$ cat config.mk
export PLATFORM = asap7
export DESIGN_NAME = xyolo_conv_seq_flat
export DESIGN_NICKNAME = d
export VERILOG_FILES = /design/src/rtl/xyolo_conv_seq_if.sv /design/src/rtl/xyolo_conv_seq.sv /design/src/flat_wrapper.sv
export SDC_FILE = /design/constraint.sdc
export NUM_CORES = 1
export LEC_CHECK = 0
export BUFFER_PORTS_ARGS = -buffer_cell BUFx3_ASAP7_75t_R
export CAP_MARGIN = 20
export CORE_MARGIN = 1
export CORE_UTILIZATION = 50
export CORNER = TC
export CTS_CLUSTER_DIAMETER = 50
export DETAILED_ROUTE_END_ITERATION = 6
export MAX_ROUTING_LAYER = M5
export PLACE_DENSITY = 0.75
export SETUP_SLACK_MARGIN = 15.0
export SYNTH_ARGS = -nofsm -noshare
export SYNTH_HDL_FRONTEND = slang
export SYNTH_SLANG_ARGS = --single-unit
$ cat constraint.sdc
# times in ps, capacitances in fF
create_clock -name clk -period 350 [get_ports clk]
set_input_delay 17.5 -clock clk [delete_from_list [all_inputs] [get_ports clk]]
set_output_delay 17.5 -clock clk [all_outputs]
set_load 1 [all_outputs]
$ cat src/rtl/xyolo_conv_seq_if.sv
// Control/memory-side signal bundle of the xyolo convolution sequencer.
// master: the sequencer itself; slave: the controller and datapath around it.
interface xyolo_conv_seq_if #(
  parameter int MEM_ADDR_W    = 10,
  parameter int VWRITE_ADDR_W = 10,
  parameter int CNT_W         = 12
);
  logic                     run;
  logic [CNT_W-1:0]         cfg_nout_m1;
  logic [CNT_W-1:0]         cfg_nacc_m1;
  logic [MEM_ADDR_W-1:0]    cfg_pix_base;
  logic [MEM_ADDR_W-1:0]    cfg_pix_incr;
  logic [VWRITE_ADDR_W-1:0] cfg_out_base;
  logic                     cfg_maxpool;
  logic                     vread_enB;
  logic [MEM_ADDR_W-1:0]    vread_addrB;
  logic [CNT_W-1:0]         w_addr;
  logic                     ld_acc;
  logic                     ld_res;
  logic                     ld_mp;
  logic                     vwrite_enB;
  logic [VWRITE_ADDR_W-1:0] vwrite_addrB;
  logic                     busy;
  logic                     done;

  modport master (
    input  run, cfg_nout_m1, cfg_nacc_m1, cfg_pix_base, cfg_pix_incr, cfg_out_base, cfg_maxpool,
    output vread_enB, vread_addrB, w_addr, ld_acc, ld_res, ld_mp, vwrite_enB, vwrite_addrB, busy, done
  );
  modport slave (
    output run, cfg_nout_m1, cfg_nacc_m1, cfg_pix_base, cfg_pix_incr, cfg_out_base, cfg_maxpool,
    input  vread_enB, vread_addrB, w_addr, ld_acc, ld_res, ld_mp, vwrite_enB, vwrite_addrB, busy, done
  );
endinterface

$ cat src/rtl/xyolo_conv_seq.sv
// Read/MAC/write sequencer for one xyolo convolution pass.
// Define XYOLO_SEQ_MAXPOOL_EN to enable 4:1 maxpool grouping of results.
module xyolo_conv_seq #(
  parameter int MEM_ADDR_W    = 10,
  parameter int VWRITE_ADDR_W = 10,
  parameter int CNT_W         = 12,
  parameter int RES_LAT       = 2
) (
  input  logic               clk,
  input  logic               rst,
  xyolo_conv_seq_if.master   bus
);
  typedef enum logic [1:0] {IDLE, ISSUE, DRAIN} state_t;

  state_t                   state_q, state_d;
  logic [CNT_W-1:0]         nout_q, nout_d, nacc_q, nacc_d;
  logic [CNT_W-1:0]         o_q, o_d, k_q, k_d;
  logic [CNT_W-1:0]         wr_idx_q, wr_idx_d, last_wr_q, last_wr_d;
  logic [MEM_ADDR_W-1:0]    incr_q, incr_d, row_q, row_d, addr_q, addr_d;
  logic [VWRITE_ADDR_W-1:0] out_base_q, out_base_d;
  logic [1:0]               first_q;
  logic [2:0]               last_q;
  logic [RES_LAT-1:0]       wr_dl_q;
  logic                     wr_trig, vwrite_en, run_acc;

  assign vwrite_en = wr_dl_q[RES_LAT-1];
  assign run_acc   = (state_q == IDLE) && bus.run;

  always_ff @(posedge clk or negedge rst) begin
    if (!rst) begin
      state_q    <= IDLE;
      nout_q     <= '0;
      nacc_q     <= '0;
      o_q        <= '0;
      k_q        <= '0;
      wr_idx_q   <= '0;
      last_wr_q  <= '0;
      incr_q     <= '0;
      row_q      <= '0;
      addr_q     <= '0;
      out_base_q <= '0;
    end else begin
      state_q    <= state_d;
      nout_q     <= nout_d;
      nacc_q     <= nacc_d;
      o_q        <= o_d;
      k_q        <= k_d;
      wr_idx_q   <= wr_idx_d;
      last_wr_q  <= last_wr_d;
      incr_q     <= incr_d;
      row_q      <= row_d;
      addr_q     <= addr_d;
      out_base_q <= out_base_d;
    end
  end

  // The current read (o_q, k_q, addr_q) is itself the registered read port.
  always_comb begin
    state_d    = state_q;
    nout_d     = nout_q;
    nacc_d     = nacc_q;
    o_d        = o_q;
    k_d        = k_q;
    last_wr_d  = last_wr_q;
    incr_d     = incr_q;
    row_d      = row_q;
    addr_d     = addr_q;
    out_base_d = out_base_q;
    wr_idx_d   = vwrite_en ? wr_idx_q + CNT_W'(1) : wr_idx_q;
    case (state_q)
      IDLE: begin
        if (bus.run) begin
          state_d    = ISSUE;
          nout_d     = bus.cfg_nout_m1;
          nacc_d     = bus.cfg_nacc_m1;
          incr_d     = bus.cfg_pix_incr;
          out_base_d = bus.cfg_out_base;
          o_d        = '0;
          k_d        = '0;
          row_d      = bus.cfg_pix_base;
          addr_d     = bus.cfg_pix_base;
          wr_idx_d   = '0;
`ifdef XYOLO_SEQ_MAXPOOL_EN
          last_wr_d  = bus.cfg_maxpool ? (bus.cfg_nout_m1 >> 2) : bus.cfg_nout_m1;
`else
          last_wr_d  = bus.cfg_nout_m1;
`endif
        end
      end
      ISSUE: begin
        if (k_q == nacc_q) begin
          k_d    = '0;
          o_d    = o_q + CNT_W'(1);
          row_d  = row_q + incr_q;
          addr_d = row_q + incr_q;
          if (o_q == nout_q) state_d = DRAIN;
        end else begin
          k_d    = k_q + CNT_W'(1);
          addr_d = addr_q + MEM_ADDR_W'(1);
        end
      end
      DRAIN: begin
        if (vwrite_en && (wr_idx_q == last_wr_q)) state_d = IDLE;
      end
      default: state_d = IDLE;
    endcase
  end

  // Tags ride along with each read: k=0 opens a sum, k=nacc closes it.
  always_ff @(posedge clk or negedge rst) begin
    if (!rst) begin
      first_q <= '0;
      last_q  <= '0;
    end else begin
      first_q <= {first_q[0], (state_q == ISSUE) && (k_q == '0)};
      last_q  <= {last_q[1:0], (state_q == ISSUE) && (k_q == nacc_q)};
    end
  end

`ifdef XYOLO_SEQ_MAXPOOL_EN
  logic       mp_q, ld_mp_q;
  logic [1:0] mp_grp_q;
  logic [CNT_W-1:0] res_idx_q;

  always_ff @(posedge clk or negedge rst) begin
    if (!rst) begin
      mp_q      <= 1'b0;
      ld_mp_q   <= 1'b0;
      mp_grp_q  <= '0;
      res_idx_q <= '0;
    end else begin
      ld_mp_q <= last_q[2] && mp_q;
      if (run_acc) begin
        mp_q      <= bus.cfg_maxpool;
        mp_grp_q  <= '0;
        res_idx_q <= '0;
      end else if (ld_mp_q) begin
        mp_grp_q  <= mp_grp_q + 2'd1;
        res_idx_q <= res_idx_q + CNT_W'(1);
      end
    end
  end

  // A group closes on its 4th member or on the final result of the pass.
  assign wr_trig   = mp_q ? (ld_mp_q && ((mp_grp_q == 2'd3) || (res_idx_q == nout_q)))
                          : last_q[2];
  assign bus.ld_mp = ld_mp_q;
`else
  assign wr_trig   = last_q[2];
  assign bus.ld_mp = 1'b0;
`endif

  genvar gi;
  generate
    for (gi = 0; gi < RES_LAT; gi++) begin : g_wr_dl
      always_ff @(posedge clk or negedge rst) begin
        if (!rst)          wr_dl_q[gi] <= 1'b0;
        else if (gi == 0)  wr_dl_q[gi] <= wr_trig;
        else               wr_dl_q[gi] <= wr_dl_q[(gi == 0) ? 0 : gi-1];
      end
    end
  endgenerate

  assign bus.vread_enB    = (state_q == ISSUE);
  assign bus.vread_addrB  = addr_q;
  assign bus.w_addr       = k_q;
  assign bus.ld_acc       = first_q[1];
  assign bus.ld_res       = last_q[2];
  assign bus.vwrite_enB   = vwrite_en;
  assign bus.vwrite_addrB = out_base_q + VWRITE_ADDR_W'(wr_idx_q);
  assign bus.done         = (state_q == IDLE);
  assign bus.busy         = (state_q != IDLE);
endmodule

$ cat src/flat_wrapper.sv
// flat-port wrapper written by rule: the top's interface ports become plain ports
module xyolo_conv_seq_flat 
#(
  parameter int MEM_ADDR_W    = 10,
  parameter int VWRITE_ADDR_W = 10,
  parameter int CNT_W         = 12,
  parameter int RES_LAT       = 2
)
  (clk, rst, bus_run, bus_cfg_nout_m1, bus_cfg_nacc_m1, bus_cfg_pix_base, bus_cfg_pix_incr, bus_cfg_out_base, bus_cfg_maxpool, bus_vread_enB, bus_vread_addrB, bus_w_addr, bus_ld_acc, bus_ld_res, bus_ld_mp, bus_vwrite_enB, bus_vwrite_addrB, bus_busy, bus_done);
  xyolo_conv_seq_if #(.MEM_ADDR_W(MEM_ADDR_W), .VWRITE_ADDR_W(VWRITE_ADDR_W), .CNT_W(CNT_W)) bus_i ();
  input  logic clk;
  input  logic rst;
  input wire logic [$bits(bus_i.run)-1:0] bus_run;
  input wire logic [$bits(bus_i.cfg_nout_m1)-1:0] bus_cfg_nout_m1;
  input wire logic [$bits(bus_i.cfg_nacc_m1)-1:0] bus_cfg_nacc_m1;
  input wire logic [$bits(bus_i.cfg_pix_base)-1:0] bus_cfg_pix_base;
  input wire logic [$bits(bus_i.cfg_pix_incr)-1:0] bus_cfg_pix_incr;
  input wire logic [$bits(bus_i.cfg_out_base)-1:0] bus_cfg_out_base;
  input wire logic [$bits(bus_i.cfg_maxpool)-1:0] bus_cfg_maxpool;
  output wire logic [$bits(bus_i.vread_enB)-1:0] bus_vread_enB;
  output wire logic [$bits(bus_i.vread_addrB)-1:0] bus_vread_addrB;
  output wire logic [$bits(bus_i.w_addr)-1:0] bus_w_addr;
  output wire logic [$bits(bus_i.ld_acc)-1:0] bus_ld_acc;
  output wire logic [$bits(bus_i.ld_res)-1:0] bus_ld_res;
  output wire logic [$bits(bus_i.ld_mp)-1:0] bus_ld_mp;
  output wire logic [$bits(bus_i.vwrite_enB)-1:0] bus_vwrite_enB;
  output wire logic [$bits(bus_i.vwrite_addrB)-1:0] bus_vwrite_addrB;
  output wire logic [$bits(bus_i.busy)-1:0] bus_busy;
  output wire logic [$bits(bus_i.done)-1:0] bus_done;
  assign bus_i.run = bus_run;
  assign bus_i.cfg_nout_m1 = bus_cfg_nout_m1;
  assign bus_i.cfg_nacc_m1 = bus_cfg_nacc_m1;
  assign bus_i.cfg_pix_base = bus_cfg_pix_base;
  assign bus_i.cfg_pix_incr = bus_cfg_pix_incr;
  assign bus_i.cfg_out_base = bus_cfg_out_base;
  assign bus_i.cfg_maxpool = bus_cfg_maxpool;
  assign bus_vread_enB = bus_i.vread_enB;
  assign bus_vread_addrB = bus_i.vread_addrB;
  assign bus_w_addr = bus_i.w_addr;
  assign bus_ld_acc = bus_i.ld_acc;
  assign bus_ld_res = bus_i.ld_res;
  assign bus_ld_mp = bus_i.ld_mp;
  assign bus_vwrite_enB = bus_i.vwrite_enB;
  assign bus_vwrite_addrB = bus_i.vwrite_addrB;
  assign bus_busy = bus_i.busy;
  assign bus_done = bus_i.done;
  xyolo_conv_seq #(.MEM_ADDR_W(MEM_ADDR_W), .VWRITE_ADDR_W(VWRITE_ADDR_W), .CNT_W(CNT_W), .RES_LAT(RES_LAT)) u_core (.clk(clk), .rst(rst), .bus(bus_i));
endmodule
Word level (Yosys, flattened, before mapping). Cells that the tools add are included.

Flip-flop bits (word level): 109. Input port bits: 58.

Reductions and logical operators: 11. Muxes and demuxes: 18. Eq/ne operators: 9. $add $sub $neg: 6.

Operators with widths (count): 12-bit two-way mux (6); 12-bit one-hot mux with 2 select lines (2); 10-bit one-hot mux with 2 select lines (2); 12-bit by 1-bit adder with 12-bit output (second input constant) (3); 12-bit equality test (3); 10-bit two-way mux (3); 10-bit adder (2); 12-bit zero test (1); 10-bit by 1-bit adder with 10-bit output (second input constant) (1); 2-bit two-way mux (4); 2-bit by 1-bit inequality test with 1-bit output (second input constant) (3); 2-bit one-hot mux with 3 select lines (1); 2-bit AND reduction (2); 4-bit AND reduction (1); 2-bit nonzero test (2); 1-bit logical AND (3); 3-bit AND reduction (1); 2-bit by 1-bit equality test with 1-bit output (second input constant) (1); 2-bit equality test (second input constant) (1); 2-bit zero test (1); 2-bit inequality test (second input constant) (1).

Depth between registers and ports, before layout. Gate-level depths: netlist (run 1).

Depth after elaboration: 4. Gate-level depth with buffers: 12. Gate-level depth less buffers: 11.

Least setup slack after synthesis (run 1). Ideal clock, no wire load.

Kind: reg2out. From: register u_core.wr_idx_q[1]. To: output port bus_vwrite_addrB[9]. Path slack: -47.2 ps. Arrival: 379.7 ps. Stages on the path, launching flop included: 12. Data required time: 332.5 ps. Cells stage by stage: DFFASRHQNx1 > INVx1 > FAx1 > MAJx2 > MAJx2 > INVx1 > FAx1 > MAJx2 > MAJx2 > MAJx2 > MAJx2 > XNOR2x2.

Longest elaborated chain between the ends: 1.

Ends and longest elaborated chain: start: declaration (RTL line xyolo_conv_seq.sv:18) `logic [CNT_W-1:0] wr_idx_q, wr_idx_d, last_wr_q, last_wr_d;`; start signal: assignment (RTL line xyolo_conv_seq.sv:48) `wr_idx_q <= wr_idx_d;`; 10-bit adder (RTL line xyolo_conv_seq.sv:170) `assign bus.vwrite_addrB = out_base_q + VWRITE_ADDR_W'(wr_idx_q);`; end: declaration (RTL line flat_wrapper.sv:27) `output wire logic [$bits(bus_i.vwrite_addrB)-1:0] bus_vwrite_addrB;`.

Every way passes these cells.

Worst setup path after layout (run 1).
From: register u_core.wr_idx_q[0]. To: output port bus_vwrite_addrB[9].

Same word-level chain as after synthesis.

==> results of run 1 <==
## synth_stat cells
| master | n | share of area, % |
|---|---|---|
| OA31x2 | 1 | 0.23 |
| AO32x1 | 6 | 0.73 |
| OA22x2 | 2 | 0.31 |
| BUFx2 | 35 | 2.7 |
| OAI21x1 | 15 | 1.8 |
| OR2x2 | 13 | 1.2 |
| AND3x2 | 2 | 0.21 |
| OA222x2 | 2 | 0.37 |
| OR5x1 | 5 | 0.61 |
| AO221x1 | 7 | 1.1 |
| BUFx6f | 1 | 0.15 |
| TIELOx1 | 1 | 0.046 |
| NAND2x1 | 31 | 2.8 |
| AND3x1 | 19 | 1.7 |
| MAJx2 | 12 | 1.6 |
| AND5x1 | 2 | 0.24 |
| BUFx3 | 5 | 0.46 |
| XOR2x2 | 23 | 3.9 |
| OR3x1 | 28 | 2.6 |
| OA211x2 | 13 | 1.6 |
| NOR2x1 | 47 | 4.3 |
| OA21x2 | 25 | 2.7 |
| AO22x1 | 5 | 0.69 |
| AND4x1 | 11 | 1.2 |
| AO222x2 | 1 | 0.18 |
| AO21x1 | 77 | 7.1 |
| AOI21x1 | 6 | 0.73 |
| DFFASRHQNx1 | 109 | 43 |
| XNOR2x2 | 41 | 6.9 |
| FAx1 | 4 | 0.85 |
| AOI22x1 | 2 | 0.31 |
| TIEHIx1 | 1 | 0.046 |
| OR4x1 | 10 | 1.1 |
| OAI22x1 | 7 | 1.1 |
| INVx1 | 67 | 3.1 |
| AND2x2 | 23 | 2.1 |
| NAND3x1 | 1 | 0.17 |
## path summary, 6_finish.rpt
path                                                   start                       endpoint  slack, ps  cells after the start
worst max-delay path            u_core.wr_idx_q[0]$_DFF_PN0_            bus_vwrite_addrB[9]       -111                     12
worst min-delay path                     bus_cfg_pix_base[2]    u_core.row_q[2]$_DFFE_PN0P_          5                      4
worst max register to register  u_core.wr_idx_q[1]$_DFF_PN0_  u_core.wr_idx_q[10]$_DFF_PN0_         16                      7
worst min register to register   u_core.first_q[0]$_DFF_PN0_    u_core.first_q[1]$_DFF_PN0_         42                      1
max in group asynchronous                                rst    u_core.row_q[8]$_DFFE_PN0P_        232                      5
min in group asynchronous                                rst   u_core.nacc_q[4]$_DFFE_PN0P_         13                      5
## metrics by stage
step	hold slack (ps)	total power [mW]	utilization, %	instance area (sq um)
6_report	5.26	1.63	67.7	126
5_1_grt	0.365	1.69	67.7	126
3_5_place_dp	40.9	1.36	60.8	113
3_3_place_gp	40.8	1.35	60.8	113
2_1_floorplan	-3.66	1.18	-	100
4_1_cts	2.58	1.63	67.4	125
## area by class of cell
type                    instances  area (sq um)
tie cells                     110          4.81
multi-input cells             441          48.1
repair buffers                297          24.1
clock inverters                 2         0.204
fillers                       962          60.0
flip-flops and latches        109          41.3
inverters                      67          2.96
clock buffers                  12          1.40
well taps                     100          2.92
## cells by family (layout without fill, tap and decap cells)
| logic type | Yosys count | after routing | share of synthesized area (%) |
|---|---|---|---|
| and+or+nand+nor | 192 | 192 | 18.2 |
| AOI/OAI and AO/OA | 169 | 169 | 18.8 |
| DFF | 109 | 109 | 43.3 |
| buffers and inverters | 108 | 378 | 6.35 |
| xor gates and xnor gates | 64 | 64 | 10.7 |
| adders and majority gates | 16 | 16 | 2.50 |
| other | 2 | 110 | 0.0916 |
## registers in the layout, summed over array words and instances (netlist names)
signal and count:
u_core.o_q 12, u_core.row_q 10, u_core.first_q 2, u_core.last_q 3, u_core.out_base_q 10, u_core.incr_q 10, u_core.bus.w_addr 12, u_core.bus.vread_addrB 10
u_core.state_q 2, u_core.wr_idx_q 12, u_core.wr_dl_q 1, u_core.last_wr_q 12, u_core.nacc_q 12, u_core.bus.vwrite_enB 1
## repair_timing
action / 4_1_cts / 5_1_grt
cloned: 0 / 0
resized for setup: 1 / 0
pin swaps: 9 / 7
setup endpoints to repair: 8 / 12
setup buffers: 5 / 6
hold buffers: 141 / 1
endpoints found under the hold margin: 106 / 1
## power by group through the flow
stage          sequential, mW  combinational, mW  clock (mW)
2_1_floorplan           0.560              0.621           0
3_3_place_gp            0.570              0.785           0
3_5_place_dp            0.571              0.794           0
4_1_cts                 0.562              0.865       0.199
5_1_grt                 0.570              0.908       0.210
6_report                0.563              0.871       0.197
## routing by layer
metal	GRT usage [%]	wire length, um	vias to the layer above
M7	-	0	-
M6	-	0	0
M5	2.83	69	0
M4	2.32	182	75
M3	22.4	1080	436
M2	23.9	758	4143
M1	-	-	2862
## critical path, delay by kind of cell (launching register included)
kind,cells,cell delay (ps)
xor gates and xnor gates,1,29
adders and majority gates,8,229
buffers and inverters,2,26
DFF,1,75
and+or+nand+nor,1,16
==> summary.md, run 1 <==
| Metric | Value |
|---|---|
| Outcome | `finished, violations left` |
| Failing checks | `setup timing` |
| Final hold viol count | `0` |
| Worst slew margin | `27.4%` |
| Unique masters post-synth | `37` |
| Gate Count Post-Synth | `660` |
| Final worst-path cycle share | `132%` |
| Clock slew at reported path FFs | `31 ps` |
| Syn_area_per_cell | `0.145 sq um` |
| Most common cell after layout, fill and taps aside | `BUFx3` |
| Finished Layout Cells | `1138` |
| DRC viols | `0` |
| Total Routed Length | `2090 um` |
| DR vias/cell | `6.60` |
| Sequential Power Share | `34.5%` |
| Max incr delay on CP | `75 ps` |
| Arr. time, crit path | `443 ps` |
| LEAKAGE | `96.4 nW` |
| Die area | `250 sq um` |
| Root Buffer | `BUFx4` |
| Total track usage | `13.8%` |
| ANT cells | `0` |
| P_int | `1.05 mW` |
| Total negative slack | `-272 ps` |
| Sw Share | `35.3%` |
| Routability cong. | `0.626` |
| Layout area overhead | `31.8%` |
| Area of the mapped netlist | `95.5 sq um` |
| Setup crit start kind | `register` |
| Worst-Margin Slew | `232 ps` |
| Fin nets | `1097` |
| Worst-path cell chain | `NOR2x2 > FAx1 > MAJx2 > MAJx2 > INVx2 > FAx1 > MAJx2 > MAJx2 > MAJx2 > MAJx2 > XNOR2x2 > BUFx3` |
| Max VDD drop | `4.18 mV` |
| Via count | `7516` |
| Largest net degree at the start of global routing | `62` |
| Placement Setup Slack | `-69.6 ps` |
| # clock sinks | `109` |
| Core area | `186 sq um` |
| GR Overflow Total | `0` |
| Clk buf depth | `2` |
| PD cells | `13000 nW/um^2` |
| Vias in the first global route | `7303` |
| Critical path type | `register to output port` |
| Worst-Skew Late Latency | `70 ps` |
| Share of layout cells above drive strength 1 | `45.5%` |
| Fmax | `2170 MHz` |
| Max Cap Viol | `0` |
| CTS tree | `built` |
| Net load switching power | `0.576 mW` |
| Seq/Total Area, Yosys | `43.3%` |
| Final worst setup slack | `-111 ps` |
| Drt wl/cell | `1.84 um` |
| Die H | `15.8 um` |
| CP required | `333 ps` |
| Num CTS Buffers | `9` |
| Setup violations, final | `5` |
| CP max FO | `2` |
| Synth Warn # | `1` |
| RSZ-0062 raised after global routing | `true` |
| H-tree depth | `3` |
| First-pass GRT wire length | `3440 um` |
| Dpl hpwl | `1480 um` |
| Hold Crit Class | `input pin to register` |
| I/O Buffers | `94` |
| Clk_skew | `5.48 ps` |
| Drt pass-1 iters | `4` |
| Initial drt markers | `176` |
| Initial Utilization | `51.4%` |
| Die X | `15.8 um` |
| Max-slew violations | `0` |
| Final ANT Viol Nets | `0` |
| Gate power share | `53.4%` |
| Setup crit end kind | `output port` |
| Yosys reg bits | `109` |
| Most used cell, CP | `MAJx2` |
| Num rows | `50` |
| Clock power frac | `12.1%` |
| Io pins | `97` |
| Placed insts | `972` |
| Most frequent cells in the layout | `BUFx3 (151), BUFx2 (143), DFFASRHQNx1 (109), TIEHIx1 (109), AO21x1 (77)` |
| Min cycle time layout | `461 ps` |
| Slowest CP cell | `DFFASRHQNx1` |
(Power assumes the default switching activity.)
==> run 2, diff against run 1 <==
--- a/config.mk
+++ b/config.mk
@@ -13,7 +13,7 @@
 export CTS_CLUSTER_DIAMETER = 50
 export DETAILED_ROUTE_END_ITERATION = 6
 export MAX_ROUTING_LAYER = M5
-export PLACE_DENSITY = 0.75
+export PLACE_DENSITY = 0.72
 export SETUP_SLACK_MARGIN = 15.0
 export SYNTH_ARGS = -nofsm -noshare
 export SYNTH_HDL_FRONTEND = slang
==> constraint.sdc (replaced) <==
# times in ps, capacitances in fF
create_clock -name clk -period 590 [get_ports clk]
set_input_delay 29.5 -clock clk [delete_from_list [all_inputs] [get_ports clk]]
set_output_delay 29.5 -clock clk [all_outputs]
set_load 1 [all_outputs]
==> run 2 against run 1 <==
Effect of this change:
- the run now ends clean
- via count down 4.9%
- clock-buffer cell count down 3
- design area down 7.0%
- critical path type unchanged
- highest routed layer unchanged
==> summary.md, run 2 (same netlist as run 1, synthesis figures left out) <==
| Metric | Value |
|---|---|
| Outcome | `completed` |
| Num CTS Buffers | `9 (unchanged)` |
| Die H | `15.8 um (unchanged)` |
| Dpl hpwl | `1430 um (-3.6%)` |
| Final worst-path cycle share | `89.1%` |
| Filler cell count | `980 (+1.9%)` |
| R2R Path End | `u_core.bus.vread_addrB[3]$_DFFE_PN0P_` |
| Setup crit start kind | `register` |
| LEAKAGE | `82.4 nW (-15%)` |
| Most frequent cells in the layout | `DFFASRHQNx1 (109), TIEHIx1 (109), BUFx3 (97)` |
| Layout area overhead | `22.6%` |
| Clk buf depth | `2 (unchanged)` |
| Die X | `15.8 um (unchanged)` |
| Final hold viol count | `0 (unchanged)` |
| Placement Setup Slack | `142 ps (+212 ps)` |
| Total track usage | `12.9% (-0.87 points)` |
| Num rows | `50 (unchanged)` |
| Final ANT Viol Nets | `0 (unchanged)` |
| ANT cells | `0 (unchanged)` |
| Vias in the first global route | `6786 (-7.1%)` |
| Die area | `250 sq um (unchanged)` |
| Clk_skew | `6.20 ps (+0.719 ps)` |
| I/O Buffers | `94 (unchanged)` |
| Initial drt markers | `143 (-19%)` |
| Via count | `7147 (-4.9%)` |
| M2 Usage GRT | `22.4% (-1.5 points)` |
| Hold Crit Class | `input pin to asynchronous set/reset pin` |
| DRC viols | `0 (unchanged)` |
| Worst hold slack | `3.23 ps (-2.03 ps)` |
| Worst-Margin Slew | `240 ps (+7.94 ps)` |
| Largest net degree at the start of global routing | `70 (+13%)` |
| Area of the multi-input gates | `48.0 sq um (-0.12%)` |
| GR Overflow Total | `0 (unchanged)` |
| Io pins | `97 (unchanged)` |
| Drt wl/cell | `1.94 um (+5.3%)` |
| Worst-Skew Late Latency | `70 ps (about the same)` |
| Drt pass-1 iters | `4 (unchanged)` |
| Initial Utilization | `51.4% (unchanged)` |
| Min cycle time layout | `526 ps` |
| RR Startpoint | `u_core.bus.w_addr[10]$_DFFE_PN0P_` |
| # clock sinks | `109 (unchanged)` |
| Total negative slack | `0 ps (+272 ps)` |
| Setup crit end kind | `output port` |
| Busiest grt layer | `M2` |
| H-tree depth | `3 (unchanged)` |
| Worst slew margin | `24.9% (-2.5 points)` |
| CP required | `561 ps (+228 ps)` |
| Max VDD drop | `2.77 mV (-34%)` |
| Share of layout cells above drive strength 1 | `38.7% (-6.8 points)` |
| Routability cong. | `0.622 (-0.69%)` |
| FF-to-FF path depth | `6 (-1)` |
| First-pass GRT wire length | `3210 um (-6.8%)` |
| DR vias/cell | `6.95 (+5.3%)` |
| Final worst setup slack | `64.4 ps (+175 ps)` |
| M3 Usage GRT | `21.0% (-1.5 points)` |
| CTS tree | `built` |
| RSZ-0062 raised after global routing | `false` |
| Register area | `41.3 sq um (unchanged)` |
| M4 usage | `2.48% (+0.16 points)` |
| Max Cap Viol | `0 (unchanged)` |
| Fin nets | `985 (-10%)` |
| Core area | `186 sq um (unchanged)` |
| Root Buffer | `BUFx4` |
| Critical path type | `register to output port` |
| Reg2reg setup slack | `145 ps (+129 ps)` |
| Clock slew at reported path FFs | `34 ps (+4 ps)` |
| CP max FO | `7 (+5)` |
| Fmax | `1900 MHz` |
| Max-slew violations | `0 (unchanged)` |
| Arr. time, crit path | `496 ps (+53 ps)` |
| PD cells | `7730 nW/um^2 (-40%)` |
| Post-CTS setup buffer count | `0 (-5)` |
| Setup violations, final | `0 (-5)` |
| Total Routed Length | `1990 um (-4.9%)` |
## run 2: area by class of cell
cell class	instances	area share [%]
well taps	100	2.49
repair buffers	185	12.8
flip-flops and latches	109	35.3
clock inverters	7	0.946
tie cells	110	4.11
multi-input cells	441	41.0
clock buffers	9	0.785
inverters	67	2.50
## run 2: worst max-delay path by stage
stage                                             from                  end  slack [ps]  depth (start not counted)
final                     u_core.wr_idx_q[0]$_DFF_PN0_  bus_vwrite_addrB[9]          64                         12
after global routing      u_core.wr_idx_q[0]$_DFF_PN0_  bus_vwrite_addrB[9]          49                         12
after CTS                 u_core.wr_idx_q[0]$_DFF_PN0_  bus_vwrite_addrB[9]          61                         12
after detailed placement  u_core.wr_idx_q[0]$_DFF_PN0_  bus_vwrite_addrB[9]         142                         12
after global placement    u_core.wr_idx_q[0]$_DFF_PN0_  bus_vwrite_addrB[9]         146                         12
after floorplan           u_core.wr_idx_q[1]$_DFF_PN0_  bus_vwrite_addrB[9]         181                         11
## run 2: report_power, final
part | switching [mW] | internal (mW) | leakage [nW]
combinational | 0.165 | 0.270 | 62.7
clock | 0.0798 | 0.0352 | 1.92
sequential | 0.0908 | 0.263 | 17.8
total | 0.336 | 0.569 | 82.4
## run 2: timing repair
| item | 4_1_cts | 5_1_grt |
|---|---|---|
| gates resized for setup | 0 | 0 |
| hold buffers | 87 | 0 |
| endpoints found under the hold margin | 63 | 0 |
## run 2: through the flow
stage          total power [mW]  util, %  cells  cell area [sq um]
2_1_floorplan             0.700        -    768                100
3_3_place_gp              0.775     58.5    925                109
3_5_place_dp              0.783     58.5    925                109
4_1_cts                   0.906     63.0   1028                117
5_1_grt                   0.936     63.0   1028                117
6_report                  0.905     63.0   1028                117
## run 2: critical path, cell delays in order, from the launching register on
cell and delay (ps):
DFFASRHQNx1 89, NOR2x1 24, FAx1 33, MAJx2 39, MAJx2 28, INVx1 12
FAx1 27, MAJx2 39, MAJx2 31, MAJx2 30, MAJx2 29, XNOR2x2 28
BUFx3 16
## run 2: layer usage
layer | up-vias | wire, um
M7 | - | 0
M6 | 0 | 0
M5 | 0 | 56
M4 | 64 | 186
M3 | 435 | 1010
M2 | 4008 | 734
M1 | 2640 | -
==> run 3, diff against run 2 <==
--- a/config.mk
+++ b/config.mk
@@ -7,13 +7,14 @@
 export LEC_CHECK = 0
 export BUFFER_PORTS_ARGS = -buffer_cell BUFx3_ASAP7_75t_R
 export CAP_MARGIN = 20
-export CORE_MARGIN = 1
+export CORE_MARGIN = 2
 export CORE_UTILIZATION = 50
 export CORNER = TC
 export CTS_CLUSTER_DIAMETER = 50
 export DETAILED_ROUTE_END_ITERATION = 6
 export MAX_ROUTING_LAYER = M5
 export PLACE_DENSITY = 0.72
+export REMOVE_ABC_BUFFERS = 1
 export SETUP_SLACK_MARGIN = 15.0
 export SYNTH_ARGS = -nofsm -noshare
 export SYNTH_HDL_FRONTEND = slang
==> run 3 against run 2 <==
Effect of this change:
- utilization is essentially flat
- hold slack improved by 2.4 ps
- routed wire length rose by 2.1%
==> summary.md, run 3 (same netlist as run 1, synthesis figures left out) <==
| Metric | Value |
|---|---|
| Outcome | `completed` |
| Fin nets | `986 (+0.10%)` |
| Via count | `7025 (-1.7%)` |
| Max-slew violations | `0 (unchanged)` |
| CP max FO | `7 (unchanged)` |
| Reg2reg setup slack | `163 ps (+19 ps)` |
| # clock sinks | `109 (unchanged)` |
| Num CTS Buffers | `9 (unchanged)` |
| Setup crit end kind | `output port` |
| DR vias/cell | `6.85 (-1.5%)` |
| CTS tree | `built` |
| Busiest grt layer | `M2` |
| Worst slew margin | `23.0% (-2.0 points)` |
| M2 Usage GRT | `16.9% (-5.5 points)` |
| FF-to-FF path depth | `7 (+1)` |
| Hold EP | `u_core.row_q[9]$_DFFE_PN0P_` |
| Finished Layout Cells | `1026 (-0.19%)` |
| Most frequent cells in the layout | `DFFASRHQNx1 (109), TIEHIx1 (109), BUFx3 (100)` |
| M4 usage | `2.24% (-0.24 points)` |
| Clock slew at reported path FFs | `29 ps (-5 ps)` |
| Layout area overhead | `22.1%` |
| Fin util | `63.0% (about the same)` |
| M2 Routed Length | `737 um (+0.41%)` |
| I/O Buffers | `94 (unchanged)` |
| Hold Crit Class | `input pin to register` |
| Final ANT Viol Nets | `0 (unchanged)` |
| Initial Utilization | `51.6% (+0.20 points)` |
| Initial drt markers | `174 (+22%)` |
| Post-DP Area | `109 sq um (about the same)` |
| Post-CTS setup buffer count | `0 (unchanged)` |
| Share of layout cells above drive strength 1 | `38.6% (-0.13 points)` |
| Min cycle time layout | `527 ps (+0.977 ps)` |
| M4 wire len | `199 um (+7.0%)` |
| Root Buffer | `BUFx4` |
| LEAKAGE | `82.3 nW (about the same)` |
| Max Cap Viol | `0 (unchanged)` |
| Final hold viol count | `0 (unchanged)` |
| Hold path start | `bus_cfg_pix_base[9]` |
| ANT cells | `0 (unchanged)` |
| Arr. time, crit path | `497 ps (about the same)` |
| M3 wire len | `1000 um (-1.2%)` |
| Final instance area | `117 sq um (-0.42%)` |
| CP required | `561 ps (about the same)` |
| Fmax | `1900 MHz (-0.19%)` |
| RSZ-0062 raised after global routing | `false` |
| DRC viols | `0 (unchanged)` |
| Setup violations, final | `0 (unchanged)` |
| Total negative slack | `0 ps (unchanged)` |
| Drt pass-1 iters | `4 (unchanged)` |
| Die X | `17.8 um (+13%)` |
| First-pass GRT wire length | `3240 um (+1.0%)` |
| Setup crit start kind | `register` |
| Worst Hold Depth | `4` |
| Io pins | `97 (unchanged)` |
| Total Routed Length | `2030 um (+2.1%)` |
| Final worst-path cycle share | `89.2% (+0.17 points)` |
| Drt wl/cell | `1.98 um (+2.3%)` |
| Core area | `185 sq um (-0.39%)` |
| Critical path type | `register to output port` |
| Slowest CP cell | `DFFASRHQNx1` |
| Most used cell, CP | `MAJx2` |
| Routability cong. | `0.639 (+2.8%)` |
| Max incr delay on CP | `89 ps (about the same)` |
| Clk buf depth | `2 (unchanged)` |
| Max VDD drop | `2.28 mV (-18%)` |
| R2R Path End | `u_core.bus.vread_addrB[2]$_DFFE_PN0P_` |
| Total track usage | `10.0% (-2.9 points)` |
| Tot Pwr | `0.903 mW (-0.26%)` |
| Worst-Margin Slew | `247 ps (+6.33 ps)` |
| Placed insts | `927 (+0.22%)` |
| H-tree depth | `3 (unchanged)` |
| GR Overflow Total | `0 (unchanged)` |
| Worst-Skew Late Latency | `68 ps (-3 ps)` |
| Die area | `318 sq um (+27%)` |
| Vias in the first global route | `6720 (-0.97%)` |
| Worst-path cell chain | `NOR2x1 > FAx1 > MAJx2 > MAJx2 > INVx1 > FAx1 > MAJx2 > MAJx2 > MAJx2 > MAJx2 > XNOR2x2 > BUFx3` |
| Die H | `17.8 um (+13%)` |
| Dpl hpwl | `1470 um (+3.2%)` |
| PD cells | `7740 nW/um^2 (+0.17%)` |
| RR Startpoint | `u_core.bus.w_addr[7]$_DFFE_PN0P_` |
| M3 Usage GRT | `15.6% (-5.4 points)` |
| Num rows | `50 (unchanged)` |
| Largest net degree at the start of global routing | `73 (+4.3%)` |
| Clk_skew | `5.40 ps (-0.803 ps)` |
-- run 3: cell count changes in the layout (fill, tap and decap cells not counted) --
cell / delta
BUFx3: +3
CKINVDCx5p33: -2
BUFx8: +2
INVx5: -2
BUFx2: -1
INVx6: -1
INVx3: -1
-- run 3: repair_timing --
action                                 CTS  global route
endpoints found under the hold margin   83             1
hold buffers                            85             1
resized for setup                        0             0
-- run 3: worst max path at each step --
| stage | cells past startpoint | start | endpoint | slack [ps] |
|---|---|---|---|---|
| 2_1_floorplan | 6 | u_core.state_q[0]$_DFFE_PN0P_ | u_core.bus.vread_addrB[2]$_DFFE_PN0P_ | 114 |
| 3_3_place_gp | 12 | u_core.wr_idx_q[0]$_DFF_PN0_ | bus_vwrite_addrB[9] | 143 |
| 3_5_place_dp | 12 | u_core.wr_idx_q[0]$_DFF_PN0_ | bus_vwrite_addrB[9] | 139 |
| 4_1_cts | 12 | u_core.wr_idx_q[0]$_DFF_PN0_ | bus_vwrite_addrB[9] | 61 |
| 5_1_grt | 12 | u_core.wr_idx_q[0]$_DFF_PN0_ | bus_vwrite_addrB[9] | 47 |
| 6_report | 12 | u_core.wr_idx_q[0]$_DFF_PN0_ | bus_vwrite_addrB[9] | 63 |
-- run 3: final cells by class --
cell class	count	area, sq um
fill	1023	68.6
multi-input combinational	441	48.0
sequential	109	41.3
timing repair buffer	186	15.0
tie	110	4.81
inverter	67	2.93
tap	100	2.92
clock buffer	12	1.47
clock inverter	1	0.0729
-- run 3: per-stage QoR --
stage	setup WS, ps	hold slack [ps]
4_1_cts	61.1	2.16
3_5_place_dp	139	47.7
5_1_grt	46.7	2.70
6_report	63.4	5.63
2_1_floorplan	114	8.34
3_3_place_gp	143	47.1
-- run 3: power by group --
group / total [mW] / switching, mW / internal, mW
clock network: 0.115 / 0.0684 / 0.0469
logic: 0.436 / 0.166 / 0.270
registers: 0.352 / 0.0877 / 0.264
-- run 3: metal layers --
metal,vias up,share of wire [%]
M3,419,49
M7,-,0
M4,80,9.8
M6,0,0
M1,2639,-
M5,0,4.6
M2,3887,36
-- run 3: critical path: cells and delay by family (launching register included) --
| kind | cells | cell delay [ps] |
|---|---|---|
| buffers and inverters | 2 | 30 |
| flip-flops | 1 | 89 |
| adder cells (fa/ha/maj) | 8 | 257 |
| XOR/XNOR | 1 | 29 |
| AND/OR/NAND/NOR | 1 | 24 |
